[config.mk]
export PLATFORM = ihp-sg13g2
export DESIGN_NAME = maze_pixel_renderer
export DESIGN_NICKNAME = d
export VERILOG_FILES = /design/src/rtl/maze_pkg.sv /design/src/rtl/maze_tile_ram.sv /design/src/rtl/maze_pixel_renderer.sv
export SDC_FILE = /design/constraint.sdc
export NUM_CORES = 1
export LEC_CHECK = 0
export ABC_AREA = 0
export BUFFER_PORTS_ARGS = -buffer_cell sg13g2_buf_2
export CAP_MARGIN = 20
export CORE_MARGIN = 20
export CORE_UTILIZATION = 55
export CTS_BUF_LIST = sg13g2_buf_4 sg13g2_buf_8
export CTS_CLUSTER_DIAMETER = 100
export DETAILED_ROUTE_END_ITERATION = 8
export PLACE_DENSITY = 0.83
export REMOVE_ABC_BUFFERS = 1
export SETUP_SLACK_MARGIN = 0.1
export SYNTH_ARGS = -nofsm -noshare
export SYNTH_HDL_FRONTEND = slang
export SYNTH_SLANG_ARGS = --single-unit
export TNS_END_PERCENT = 50
[constraint.sdc]
create_clock -name i_Clk -period 3.9 [get_ports i_Clk]
set_input_delay 0.78 -clock i_Clk [delete_from_list [all_inputs] [get_ports i_Clk]]
set_output_delay 0.78 -clock i_Clk [all_outputs]
set_load 0.05 [all_outputs]
[src/rtl/maze_pkg.sv]
// Shared constants and types for the maze pixel renderer.
// The MAZE_GRID_LINES_EN build option is consumed in maze_pixel_renderer.sv.
package maze_pkg;

  localparam int TILE_LOG2 = 5;
  localparam int COLS      = 20;
  localparam int ROWS      = 15;
  localparam int H_VISIBLE = 640;
  localparam int V_VISIBLE = 480;
  localparam int MAP_DEPTH = COLS * ROWS;
  localparam int ADDR_W    = 9;
  localparam int POS_W     = 11;
  localparam int TILE_W    = POS_W - TILE_LOG2;
  localparam int STAGES    = 2;

  // Player marker is drawn only inside this inset of its tile.
  localparam logic [TILE_LOG2-1:0] INSET_LO = TILE_LOG2'(4);
  localparam logic [TILE_LOG2-1:0] INSET_HI = TILE_LOG2'(27);

  typedef enum logic [1:0] {
    TILE_EMPTY = 2'd0,
    TILE_WALL  = 2'd1,
    TILE_GOAL  = 2'd2,
    TILE_RSVD  = 2'd3
  } tile_e;

  typedef logic [11:0] rgb_t;

  localparam rgb_t COLOR_BLACK  = 12'h000;
  localparam rgb_t COLOR_WALL   = 12'h00F;
  localparam rgb_t COLOR_GOAL   = 12'h0F0;
  localparam rgb_t COLOR_PLAYER = 12'hF00;
  localparam rgb_t COLOR_GRID   = 12'h333;

  typedef struct packed {
    logic [ADDR_W-1:0]    addr;
    logic [TILE_LOG2-1:0] off_x;
    logic [TILE_LOG2-1:0] off_y;
    logic                 player;
  } s1_t;

  typedef struct packed {
    logic [TILE_LOG2-1:0] off_x;
    logic [TILE_LOG2-1:0] off_y;
    logic                 player;
  } s2_t;

  function automatic logic in_inset(input logic [TILE_LOG2-1:0] off);
    return (off >= INSET_LO) && (off <= INSET_HI);
  endfunction

endpackage

[src/rtl/maze_tile_ram.sv]
// 300x2 tile map: one write port, one registered read port.
// A read colliding with a write to the same address returns the old word.
module maze_tile_ram
  import maze_pkg::*;
(
  input  logic              clk,
  input  logic              we,
  input  logic [ADDR_W-1:0] waddr,
  input  logic [1:0]        wdata,
  input  logic [ADDR_W-1:0] raddr,
  output logic [1:0]        rdata
);

  logic [1:0] mem [MAP_DEPTH];

  always_ff @(posedge clk) begin
    if (we && (waddr < ADDR_W'(MAP_DEPTH)))
      mem[waddr] <= wdata;
    // Off-map reads only happen for blanked pixels; return empty.
    rdata <= (raddr < ADDR_W'(MAP_DEPTH)) ? mem[raddr] : TILE_EMPTY;
  end

endmodule

[src/rtl/maze_pixel_renderer.sv]
// Two-stage maze renderer: tile lookup plus player overlay, syncs delayed to match.
// Build option MAZE_GRID_LINES_EN draws grey grid lines on empty tiles.
module maze_pixel_renderer
  import maze_pkg::*;
(
  input  logic             i_Clk,
  input  logic             i_Reset,
  input  logic [POS_W-1:0] i_HPos,
  input  logic [POS_W-1:0] i_VPos,
  input  logic             i_HSync,
  input  logic             i_VSync,
  input  logic             i_MapWe,
  input  logic [8:0]       i_MapAddr,
  input  logic [1:0]       i_MapData,
  input  logic [4:0]       i_PlayerX,
  input  logic [3:0]       i_PlayerY,
  output logic [3:0]       o_Red,
  output logic [3:0]       o_Green,
  output logic [3:0]       o_Blue,
  output logic             o_HSync,
  output logic             o_VSync,
  output logic             o_FrameDone
);

  logic [TILE_W-1:0] col_in, row_in;
  logic              vis_in, hit_in, latch;
  s1_t               s1_in, s1;
  s2_t               s2;
  logic [STAGES:1]   vld_pipe, hs_pipe, vs_pipe;
  logic [4:0]        player_x;
  logic [3:0]        player_y;
  logic              frame_done;
  logic [1:0]        tile_code;
  rgb_t              rgb;

  assign col_in = i_HPos[POS_W-1:TILE_LOG2];
  assign row_in = i_VPos[POS_W-1:TILE_LOG2];
  assign vis_in = (i_HPos < POS_W'(H_VISIBLE)) && (i_VPos < POS_W'(V_VISIBLE));
  assign latch  = (i_VPos == POS_W'(V_VISIBLE)) && (i_HPos == '0);

  // An off-map latched player can never match, so it is simply not drawn.
  assign hit_in = (col_in == TILE_W'(player_x)) && (row_in == TILE_W'(player_y)) &&
                  (player_x < 5'(COLS)) && (player_y < 4'(ROWS));

  always_comb begin
    s1_in        = '0;
    s1_in.addr   = ADDR_W'(row_in) * ADDR_W'(COLS) + ADDR_W'(col_in);
    s1_in.off_x  = i_HPos[TILE_LOG2-1:0];
    s1_in.off_y  = i_VPos[TILE_LOG2-1:0];
    s1_in.player = hit_in;
  end

  always_ff @(posedge i_Clk) begin
    if (i_Reset) begin
      vld_pipe   <= '0;
      hs_pipe    <= '1;
      vs_pipe    <= '1;
      s1         <= '0;
      s2         <= '0;
      player_x   <= '0;
      player_y   <= '0;
      frame_done <= 1'b0;
    end else begin
      vld_pipe   <= {vld_pipe[STAGES-1:1], vis_in};
      hs_pipe    <= {hs_pipe[STAGES-1:1], i_HSync};
      vs_pipe    <= {vs_pipe[STAGES-1:1], i_VSync};
      s1         <= s1_in;
      s2.off_x   <= s1.off_x;
      s2.off_y   <= s1.off_y;
      s2.player  <= s1.player;
      frame_done <= latch;
      // Latch in vertical blanking so the marker never tears mid-frame.
      if (latch) begin
        player_x <= i_PlayerX;
        player_y <= i_PlayerY;
      end
    end
  end

  maze_tile_ram u_ram (
    .clk   (i_Clk),
    .we    (i_MapWe),
    .waddr (i_MapAddr),
    .wdata (i_MapData),
    .raddr (s1.addr),
    .rdata (tile_code)
  );

  always_comb begin
    rgb = COLOR_BLACK;
    if (vld_pipe[STAGES]) begin
      if (s2.player && in_inset(s2.off_x) && in_inset(s2.off_y)) begin
        rgb = COLOR_PLAYER;
      end else begin
        case (tile_e'(tile_code))
          TILE_WALL: rgb = COLOR_WALL;
          TILE_GOAL: rgb = COLOR_GOAL;
          default: begin
`ifdef MAZE_GRID_LINES_EN
            if ((s2.off_x == '0) || (s2.off_y == '0))
              rgb = COLOR_GRID;
`endif
          end
        endcase
      end
    end
  end

  assign o_Red       = rgb[11:8];
  assign o_Green     = rgb[7:4];
  assign o_Blue      = rgb[3:0];
  assign o_HSync     = hs_pipe[STAGES];
  assign o_VSync     = vs_pipe[STAGES];
  assign o_FrameDone = frame_done;

endmodule

==> results.md, run 1 <==
- Min-delay worst type: reg -> reg
- Cell leakage power: 2750 nW
- Yosys warning total: 1
- Flop and latch count out of synthesis: 641
- Share of cells above drive strength 1: 5.93%
- Full die area: 132000 µm²
- Main synth FF type: dfrbpq_1
- CTS sink count: 641
- Number of CTS-inserted buffers: 98
- Syn_area_per_cell: 23.3 µm²
- Ant. Diodes: 0
- Layout Utilization: 63.1%
- H-tree levels: 4
- Area used by multi-input combinational logic: 23600 µm²
- Setup Buffers After CTS: 0
- Hold Violations, Final: 0
- DR vias/cell: 6.32
- Final Slew Violations: 0
- Resize count post-CTS: 0
- Setup TNS: 0 ps
- Commonest non-fill, non-tap cell in the layout: mux2_1
- WP buf/inv: 3
- FMAX: 374 MHz
- # fillers: 4738
- DRT Metal2 WL: 59100 µm
- Non-filler instance count after layout: 3303
- CP Cell Sequence: buf_1, buf_1, buf_1, mux2_1, nor2_1, nor3_1, a221oi_1, nor4_1, nor4_1, and3_1, o21ai_1
- DRC: 0
- Slowest stage delay, CP: 410 ps
- Initial DRC count: 1211
- Crit path launch type: flop
- Status: finished, violations left
- Root Driver: buf_8
- Placed Cells: 3187
- RSZ-0062 raised after global routing: false
- First drt pass iteration count: 4
- Worst slew pin tran: 1010 ps
- CP top delay family: buffers and inverters
- Initial Util: 56.1%
- Total grt overflow: 0
- Crit path kind: reg -> reg
- Post-CTS Hold Fix Bufs: 0
- R2R Setup Slk: 1220 ps
- Antenna Violating Nets Remaining: 0
- RD Place Congestion: 0.521
- Die Ht: 364 µm
- Clock tree from TritonCTS: done
- Crit Path Max Fanout: 8
- Vias in the first global route: 22.0k
- Wire per inst: 35.1 µm
- Setup crit end kind: flop
- Via count: 20.9k
- Slowest cell on the critical path: dfrbpq_1
- Routed wire length on Metal4: 5140 µm
- IO Port Bufs: 61
- Cell mode on critical path: buf_1
- Final period util: 68.6%
- Worst path required time: 4160 ps
- Row cnt: 84
- Largest net degree at the start of global routing: 17
- Register area: 31400 µm²
- Clock tree buffer depth: 3
- WL final: 116000 µm
- Die W: 364 µm
- Global-route wire length before repair: 172000 µm
- Max-fanout violation count: 1
- Tap cells: 0
- Area growth syn-to-layout: 12.4%
- Final setup viols: 0
- GRT Overall Usage: 11.3%
- Routed wl Metal3: 51500 µm
- Nets: 3334
- Boundary pin count: 62
- Synth Instances: 2479
- Pwr dens: 215 nW/µm²
- CP arrival: 2940 ps
- Core ar.: 103000 µm²
- Worst relative slew slack: 59.7%
- Initial antenna violation count: 0
- Synthesized cell area: 57600 µm²
- VDD IR max: 4.48 mV
- Clock Skew: 13.0 ps
- Post-synthesis sequential area ratio: 54.5%
- Commonest cells after routing, fill and taps aside: mux2_1 (696), dfrbpq_1 (641), tiehi (641), buf_1 (246), nor2_1 (208)
- Min Tclk post-route: 2680 ps
- Worst skew pair latency: 390 ps
- Post-synth cell types: 37
- HPWL Detailed: 87900 µm
- Violated checks: max-fanout violations
- Max Cap Violations: 0
- Clock Pin Slew Worst Setup and Hold Paths: 30 ps
## Yosys cell counts (all sizes together) (2+ instances only)
master	count	area share, %
dfrbpq	641	54
inv	11	0.11
nor2b	43	0.68
nand2b	62	0.98
and2	9	0.14
a22oi	21	0.40
buf	242	4.4
xnor2	20	0.50
nand3	27	0.42
and3	4	0.088
nor2	215	2.8
nand4	15	0.28
o21ai	43	0.68
and4	4	0.10
nand2	170	2.2
or2	26	0.41
a21o	2	0.044
nor4	15	0.32
or4	3	0.076
xor2	3	0.076
nor3	25	0.41
mux4	108	7.1
mux2	696	22
a221oi	26	0.65
nand3b	2	0.044
a21oi	44	0.69
## registers in the layout, indices dropped and copies added (netlist names), 2 cells and up
register,count
hs_pipe,2
u_ram.rdata,2
s1,16
player_y,4
vs_pipe,2
u_ram.mem,600
s2,7
vld_pipe,2
player_x,5
## per-stage QoR
| stage | instance area, µm² | total power [mW] | hold WS, ps | worst slack, ps |
|---|---|---|---|---|
| floorplan | 59700 | 9.95 | 243 | -758 |
| global placement | 62100 | 10.1 | 250 | 1220 |
| detailed placement | 62100 | 10.2 | 249 | 1150 |
| CTS | 64800 | 13.9 | 257 | 1220 |
| global route | 64800 | 14.2 | 265 | 1070 |
| finish | 64800 | 13.9 | 256 | 1220 |
## worst register-to-register path, stage delays in order (launching register included)
cell      delay, ps
dfrbpq_1        410
buf_1           320
buf_1           250
buf_1           320
mux2_1          240
nor2_1           60
nor3_1           60
a221oi_1        270
nor4_1          140
nor4_1          240
and3_1          190
o21ai_1          60
## logic make-up after synthesis
group | Yosys count | synth area share [%]
buf+inv | 253 | 4.54
xor+xnor | 23 | 0.579
other cells | 1 | 0.0126
mux | 804 | 29.0
flops | 641 | 54.5
compound gates | 136 | 2.46
simple gates | 621 | 8.89
## power by group
group | switching [mW] | total, mW | internal, mW
clock | 1.67 | 3.80 | 2.13
combinational | 0.488 | 0.874 | 0.385
sequential | 0.0953 | 9.23 | 9.14
total | 2.25 | 13.9 | 11.7
## path summary, 6_finish.rpt
path / start / end / cells past startpoint
max: s1[11] / u_ram.rdata[0] / 11
min reg2reg: s1[4] / s2[4] / 1
max reg2reg: s1[11] / u_ram.rdata[0] / 11
min: s1[4] / s2[4] / 1
## cell type report
| type | instances | area share [%] |
|---|---|---|
| Clock buffer | 113 | 4.11 |
| Clock inverter | 3 | 0.0364 |
| Inverter | 11 | 0.101 |
| Multi-Input combinational cell | 1584 | 36.5 |
| Sequential cell | 641 | 48.5 |
| Tie cell | 641 | 7.18 |
| Timing Repair Buffer | 310 | 3.65 |
## routing by layer
metal / track usage, % / share of wire, % / vias up
Metal4: 0.636 / 4.4 / 8
Metal3: 18.2 / 44 / 624
Metal5: 0.0103 / 0.053 / -
Metal1: - / - / 10400
Metal2: 27.4 / 51 / 9857
(Power assumes the default switching activity.)
==> run 2: changes to the inputs <==
ABC_AREA = 1   (was 0)
clock period = 2.8 ns   (was 3.9 ns; I/O delays follow)
==> results.md, run 2 <==
- Row cnt: 87 (was 84)
- Biggest regs: u_ram.mem x600, s1 x16, s2 x7 (unchanged)
- Global-route wire length before repair: 191000 µm (was 172000 µm)
- Setup crit end kind: flop (unchanged)
- Final setup viols: 0 (unchanged)
- Slowest stage delay, CP: 430 ps (was 410 ps)
- CTS sink count: 641 (unchanged)
- Share of cells above drive strength 1: 10.5% (was 5.93%)
- First drt pass iteration count: 5 (was 4)
- Synthesized cell area: 61200 µm² (was 57600 µm²)
- Placed Cells: 4723 (was 3187)
- Hold Path Sink: s2[3] (was s2[4])
- Worst slew pin tran: 718 ps (was 1010 ps)
- HPWL Detailed: 94600 µm (was 87900 µm)
- Commonest cells after routing, fill and taps aside: nand2_1 (905), o21ai_1 (709), dfrbpq_1 (641), tiehi (641), nand3_1 (348) (was mux2_1 (696), dfrbpq_1 (641), tiehi (641), buf_1 (246), nor2_1 (208))
- Resize count post-CTS: 0 (unchanged)
- Status: finished, violations left (unchanged)
- Synth Instances: 3928 (was 2479)
- Crit path kind: reg -> reg (unchanged)
- DRC: 0 (unchanged)
- CP Cell Sequence: buf_1, nor2_1, buf_4, buf_2, nand3_1, nor2b_1, nand2_1, nand3_1, nand3_1, nand3_1, nand2_1, nand2_1, nand2_1 (was buf_1, buf_1, buf_1, mux2_1, nor2_1, nor3_1, a221oi_1, nor4_1, nor4_1, and3_1, o21ai_1)
- R2R Setup Slk: 640 ps (was 1220 ps)
- CP arrival: 2430 ps (was 2940 ps)
- RD Place Congestion: 0.516 (was 0.521)
- IO Port Bufs: 61 (unchanged)
- Via count: 28.5k (was 20.9k)
- Metal4 Use GR: 0.302% (was 0.636%)
- Worst relative slew slack: 71.3% (was 59.7%)
- Nets: 4870 (was 3334)
- Pwr dens: 284 nW/µm² (was 215 nW/µm²)
- Root Driver: buf_8 (unchanged)
- Clock Pin Slew Worst Setup and Hold Paths: 30 ps (about the same)
- VDD IR max: 9.13 mV (was 4.48 mV)
- Post-synth cell types: 35 (was 37)
- Final period util: 77.3% (was 68.6%)
- Setup TNS: 0 ps (unchanged)
- Clock tree from TritonCTS: done (unchanged)
- Commonest non-fill, non-tap cell in the layout: nand2_1 (was mux2_1)
- Synth top area share: 51.3% (was 54.5%)
- Initial antenna violation count: 0 (unchanged)
- Combinational fraction of design power: 6.5% (was 6.3%)
- Syn_area_per_cell: 15.6 µm² (was 23.3 µm²)
- Worst setup path startpoint: s1[13] (was s1[11])
- Ranking of synthesized cells by area: dfrbpq_1 (51%), nand2_1 (11%), o21ai_1 (11%), nand3_1 (5.2%), nand2_2 (4.1%) (was dfrbpq_1 (54%), mux2_1 (22%), mux4_1 (7.1%), nor2_1 (2.6%), nand2_1 (2.1%))
- Total grt overflow: 0 (unchanged)
- Flop and latch count out of synthesis: 641 (unchanged)
- Vias in the first global route: 27.6k (was 22.0k)
- Antenna Violating Nets Remaining: 0 (unchanged)
- Min-Delay Path Depth: 1 (unchanged)
- GRT Overall Usage: 11.6% (was 11.3%)
- Main synth FF type: dfrbpq_1 (unchanged)
- Setup Buffers After CTS: 0 (unchanged)
- Area used by multi-input combinational logic: 24600 µm² (was 23600 µm²)
- Hold path startpoint: s1[3] (was s1[4])
- Worst skew pair latency: 390 ps (about the same)
- Wire per inst: 25.8 µm (was 35.1 µm)
- Min-delay worst type: reg -> reg (unchanged)
- Core ar.: 110000 µm² (was 103000 µm²)
- Full die area: 140000 µm² (was 132000 µm²)
- Largest area contributor in the netlist: dfrbpq_1 (unchanged)
- # fillers: 5658 (was 4738)
- Initial Util: 55.9% (was 56.1%)
- Violated checks: max-fanout violations (unchanged)
- FMAX: 462 MHz (was 374 MHz)
- RSZ-0062 raised after global routing: false (unchanged)
- H-tree levels: 4 (unchanged)
- Clock Skew: 13.5 ps (was 13.0 ps)
- Post-CTS Hold Fix Bufs: 0 (unchanged)
- Non-filler instance count after layout: 4838 (was 3303)
- Slowest cell on the critical path: nor2_1 (was dfrbpq_1)
- NetSw: 3.32 mW (was 2.25 mW)
- Die W: 374 µm (was 364 µm)
- Clk network pwr share: 27.7% (was 27.3%)
- Metal2 usage: 27.7% (was 27.4%)
- Switching Fraction: 17.2% (was 16.2%)
- Top-count cell post-synth: nand2_1 (was mux2_1)
- Number of CTS-inserted buffers: 98 (unchanged)
- Max Cap Violations: 0 (unchanged)
- R2R Path End: u_ram.rdata[0] (unchanged)
- Tap cells: 0 (unchanged)
- Ant. Diodes: 0 (unchanged)
- Die Ht: 374 µm (was 364 µm)
- DR vias/cell: 5.89 (was 6.32)
- Crit Path Max Fanout: 7 (was 8)
- Internal: 16.0 mW (was 11.7 mW)
- Reg2reg path depth: 13 (was 11)
- Cell leakage power: 2910 nW (was 2750 nW)
- Boundary pin count: 62 (unchanged)
- Worst path required time: 3070 ps (was 4160 ps)
- Crit path launch type: flop (unchanged)
- Largest register FFs: 600 (unchanged)
- Area growth syn-to-layout: 10.9% (was 12.4%)
- Register area: 31400 µm² (unchanged)
- Initial DRC count: 1813 (was 1211)
- Busiest layer in global routing: Metal2 (unchanged)
- Min Tclk post-route: 2160 ps (was 2680 ps)
- Post-synthesis sequential area ratio: 51.3% (was 54.5%)
- Clock tree buffer depth: 3 (unchanged)
- Largest net degree at the start of global routing: 17 (unchanged)
- Biggest register: u_ram.mem (unchanged)
- Final Slew Violations: 0 (unchanged)
- Metal3 GRT Util: 19.1% (was 18.2%)
- RR Startpoint: s1[13] (was s1[11])
- Synth cell count leaders: nand2_1 (905), o21ai_1 (709), dfrbpq_1 (641), nand3_1 (348), nand2_2 (229) (was mux2_1 (696), dfrbpq_1 (641), nor2_1 (208), nand2_1 (167), buf_1 (119))
- Max-fanout violation count: 1 (unchanged)
- Sequential power share: 65.9% (was 66.4%)
- Yosys warning total: 1 (unchanged)
- Hold Violations, Final: 0 (unchanged)
- WL final: 125000 µm (was 116000 µm)
==> run 2: cell count changes after synthesis, sizes merged, moves of 145 or more <==
| cell | previous run | this run |
|---|---|---|
| inv | 11 | 156 |
| mux2 | 696 | 3 |
| o21ai | 43 | 709 |
| nand2 | 170 | 1134 |
| nand3 | 27 | 348 |
| nand2b | 62 | 226 |
==> run 2: layer usage <==
layer	wire [µm]	vias to the layer above
Metal3	56700	991
Metal5	156	-
Metal1	-	14600
Metal4	6520	23
Metal2	61500	12900
==> run 2: layout make-up <==
class | count | share of cell area (%)
Sequential cell | 641 | 46.2
Multi-Input combinational cell | 2832 | 36.2
Tie cell | 641 | 6.85
Timing Repair Buffer | 453 | 5.39
Clock buffer | 114 | 3.96
Inverter | 156 | 1.31
Clock inverter | 1 | 0.0160
==> run 2: logic make-up (layout without fill, tap and decap cells) <==
logic type	count (synthesis)	count (layout)	synth area share, %
AOI/OAI and AO/OA	866	866	12.9
other	1	641	0.0119
xor gates and xnor gates	14	14	0.332
buffers and inverters	454	724	8.52
DFF	641	641	51.3
and+or+nand+nor	1949	1949	26.9
muxes	3	3	0.0889
==> run 2: through the flow <==
stage / instance area [µm²] / util [%] / worst slack, ps / hold slack [ps] / power, mW
floorplan: 61500 / - / -1170 / 243 / 13.6
global placement: 65200 / 59.5 / 571 / 248 / 14.0
detailed placement: 65200 / 59.5 / 527 / 249 / 14.0
CTS: 67900 / 62.0 / 681 / 259 / 19.3
global route: 67900 / 62.0 / 491 / 248 / 19.8
finish: 67900 / 62.0 / 635 / 259 / 19.3
==> run 2: power groups by stage <==
| stage | Clock, mW | Sequential [mW] | Combinational (mW) |
|---|---|---|---|
| floorplan | 0 | 12.8 | 0.733 |
| global placement | 0 | 12.8 | 1.18 |
| detailed placement | 0 | 12.8 | 1.20 |
| CTS | 5.36 | 12.7 | 1.21 |
| global route | 5.70 | 12.7 | 1.37 |
| finish | 5.35 | 12.7 | 1.25 |
==> run 2: how the worst max path moves through the flow <==
stage	to	slack [ps]
floorplan	u_ram.mem[52][1]	-1170
global placement	u_ram.mem[34][0]	570
detailed placement	u_ram.mem[34][1]	530
CTS	u_ram.rdata[0]	680
global route	u_ram.rdata[1]	490
finish	u_ram.rdata[0]	640
==> run 2: critical path: cells and delay by family, from the launching register on <==
kind          cells  cell delay [ps]
buf+inv           3              600
simple gates     10             1230
flops             1              200
==> run 3: changes to the inputs <==
ABC_AREA = 0   (was 1)
clock period = 2.1 ns   (was 2.8 ns; I/O delays follow)
==> results.md, run 3 (synthesized netlist as in run 1, its figures left out) <==
- Status: finished, violations left (unchanged)
- Violated checks: max-fanout violations (unchanged)
- Tap cells: 0 (unchanged)
- Slowest cell on the critical path: nor4_1 (was nor2_1)
- Initial DRC count: 1527 (was 1813)
- GRT Overall Usage: 11.5% (was 11.6%)
- Antenna Violating Nets Remaining: 0 (unchanged)
- WL final: 117000 µm (was 125000 µm)
- Setup crit end kind: flop (unchanged)
- Hold Violations, Final: 0 (unchanged)
- Crit path kind: reg -> reg (unchanged)
- First drt pass iteration count: 5 (unchanged)
- Clock tree from TritonCTS: done (unchanged)
- Nets: 3428 (was 4870)
- Share of cells above drive strength 1: 7.95% (was 10.5%)
- IO Port Bufs: 61 (unchanged)
- Worst setup path startpoint: s1[13] (unchanged)
- Max-fanout violation count: 1 (unchanged)
- Die Ht: 364 µm (was 374 µm)
- HPWL Detailed: 89700 µm (was 94600 µm)
- Global-route wire length before repair: 175000 µm (was 191000 µm)
- Final setup viols: 0 (unchanged)
- Final period util: 92.7% (was 77.3%)
- Worst relative slew slack: 82.1% (was 71.3%)
- Area growth syn-to-layout: 14.4% (was 10.9%)
- CP arrival: 2200 ps (was 2430 ps)
- Core ar.: 103000 µm² (was 110000 µm²)
- Critical Path End: u_ram.rdata[0] (unchanged)
- Initial Util: 56.1% (was 55.9%)
- Worst path required time: 2360 ps (was 3070 ps)
- Die W: 364 µm (was 374 µm)
- DR vias/cell: 6.33 (was 5.89)
- Min-delay worst type: in -> reg (was reg -> reg)
- Worst skew pair latency: 410 ps (was 390 ps)
- Reg2reg path depth: 11 (was 13)
- Max Cap Violations: 0 (unchanged)
- Wire per inst: 34.5 µm (was 25.8 µm)
- Largest register FFs: 600 (unchanged)
- Pwr dens: 393 nW/µm² (was 284 nW/µm²)
- Final Slew Violations: 0 (unchanged)
- Setup Buffers After CTS: 0 (unchanged)
- Vias in the first global route: 22.5k (was 27.6k)
- Full die area: 132000 µm² (was 140000 µm²)
- DRC: 0 (unchanged)
- Total grt overflow: 0 (unchanged)
- Clock Skew: 28.3 ps (was 13.5 ps)
- Via count: 21.5k (was 28.5k)
- Non-filler instance count after layout: 3397 (was 4838)
- Largest net degree at the start of global routing: 17 (unchanged)
- Ant. Diodes: 0 (unchanged)
- CP Cell Sequence: buf_2, buf_8, nand2b_1, buf_2, nor2_1, nor3_1, a221oi_1, nor4_1, nor4_2, and3_1, o21ai_1 (was buf_1, nor2_1, buf_4, buf_2, nand3_1, nor2b_1, nand2_1, nand3_1, nand3_1, nand3_1, nand2_1, nand2_1, nand2_1)
- Initial antenna violation count: 0 (unchanged)
- Min Tclk post-route: 1950 ps (was 2160 ps)
- Commonest non-fill, non-tap cell in the layout: mux2_1 (was nand2_1)
- Biggest register: u_ram.mem (unchanged)
- Routed wl Metal3: 52000 µm (was 56700 µm)
- Layout Utilization: 64.2% (was 62.0%)
- Clock Pin Slew Worst Setup and Hold Paths: 30 ps (about the same)
- Biggest regs: u_ram.mem x600, s1 x16, s2 x7 (unchanged)
- Worst slew pin tran: 448 ps (was 718 ps)
- Cell leakage power: 2700 nW (was 2910 nW)
- RR Startpoint: s1[13] (unchanged)
- Crit path launch type: flop (unchanged)
- Number of CTS-inserted buffers: 98 (unchanged)
- FMAX: 513 MHz (was 462 MHz)
- Commonest cells after routing, fill and taps aside: mux2_1 (696), tiehi (641), dfrbpq_1 (640), buf_1 (268), nor2_1 (208) (was nand2_1 (905), o21ai_1 (709), dfrbpq_1 (641), tiehi (641), nand3_1 (348))
- RSZ-0062 raised after global routing: true (was false)
- H-tree levels: 4 (unchanged)
- Clock tree buffer depth: 3 (unchanged)
- R2R Path End: u_ram.rdata[0] (unchanged)
- Boundary pin count: 62 (unchanged)
- DRT Metal2 WL: 58800 µm (was 61500 µm)
- Routed wire length on Metal4: 5890 µm (was 6520 µm)
- Cell mode on critical path: buf_2
- Crit Path Max Fanout: 8 (was 7)
- # fillers: 4655 (was 5658)
- RD Place Congestion: 0.526 (was 0.516)
- Root Driver: buf_8 (unchanged)
- Row cnt: 84 (was 87)
- Placed Cells: 3281 (was 4723)
- VDD IR max: 11.0 mV (was 9.13 mV)
- CTS sink count: 641 (unchanged)
- Slowest stage delay, CP: 300 ps (was 430 ps)
- R2R Setup Slk: 150 ps (was 640 ps)
-- run 3: changes by cell type in the layout (fill, tap and decap cells not counted), moves of 25 or more --
cell      before  now
mux2_1         3  696
a21oi_1      148   44
mux4_1         0  108
buf_1        329  268
or2_1          0   26
nand3_1      348   27
o21ai_1      709   43
nor2_1       106  208
nand2_2      229    3
inv_1        145   10
nand2_1      905  167
a221oi_1       1   26
nand2b_1     226   62
-- run 3: final cells by class --
cell class | count | area, µm² | area share, %
clock buffers | 113 | 2670 | 4.04
clock inverters | 3 | 21.8 | 0.0330
inverters | 11 | 65.3 | 0.0991
multi-input cells | 1584 | 23600 | 35.8
flip-flops and latches | 641 | 31400 | 47.6
tie cells | 641 | 4650 | 7.05
repair buffers | 404 | 3500 | 5.30
-- run 3: how the worst min path moves through the flow --
stage,from,to,slack (ps),cells after the start
global placement,s1[9],s2[9],250,1
global route,i_HPos[4],s1[10],140,2
finish,i_HPos[4],s1[10],200,2
detailed placement,s1[9],s2[9],250,1
CTS,i_HPos[4],s1[10],140,2
floorplan,s1[0],s2[0],240,1
-- run 3: what timing repair did --
action	in CTS	in global routing
setup endpoints to repair	2	6
resized for setup	1	6
pin swaps	0	0
hold buffers	0	0
endpoints found under the hold margin	0	0
-- run 3: routing by layer --
layer   GRT usage (%)  up-vias  part of all wire (%)
Metal4          0.758       19                   5.0
Metal2           27.6    10200                    50
Metal5          0.103        -                  0.35
Metal3           18.4      741                    44
Metal1              -    10600                     -
-- run 3: worst max-delay path: cells and delay by family (launching register included) --
| kind | cells | cell delay (ps) |
|---|---|---|
| AO/OA/AOI/OAI | 2 | 220 |
| flip-flops | 1 | 190 |
| buffers and inverters | 3 | 390 |
| AND/OR/NAND/NOR | 6 | 1010 |
-- run 3: metrics by stage --
stage | cell area [µm²] | power, mW | TNS, ps | hold slack [ps] | setup slack (ps)
after floorplan | 59700 | 18.5 | -9850 | 243 | -2560
after global placement | 63200 | 18.9 | -29.8 | 248 | -29.8
after detailed placement | 63200 | 18.9 | 0 | 248 | 11.5
after CTS | 65900 | 25.8 | 0 | 136 | 107
after global routing | 65900 | 26.5 | 0 | 144 | 91.6
final | 65900 | 25.9 | 0 | 200 | 153
-- run 3: where the power goes --
group	switching, mW	internal (mW)
clock	3.12	3.95
sequential	0.168	17.0
combinational	0.912	0.768
total	4.20	21.7
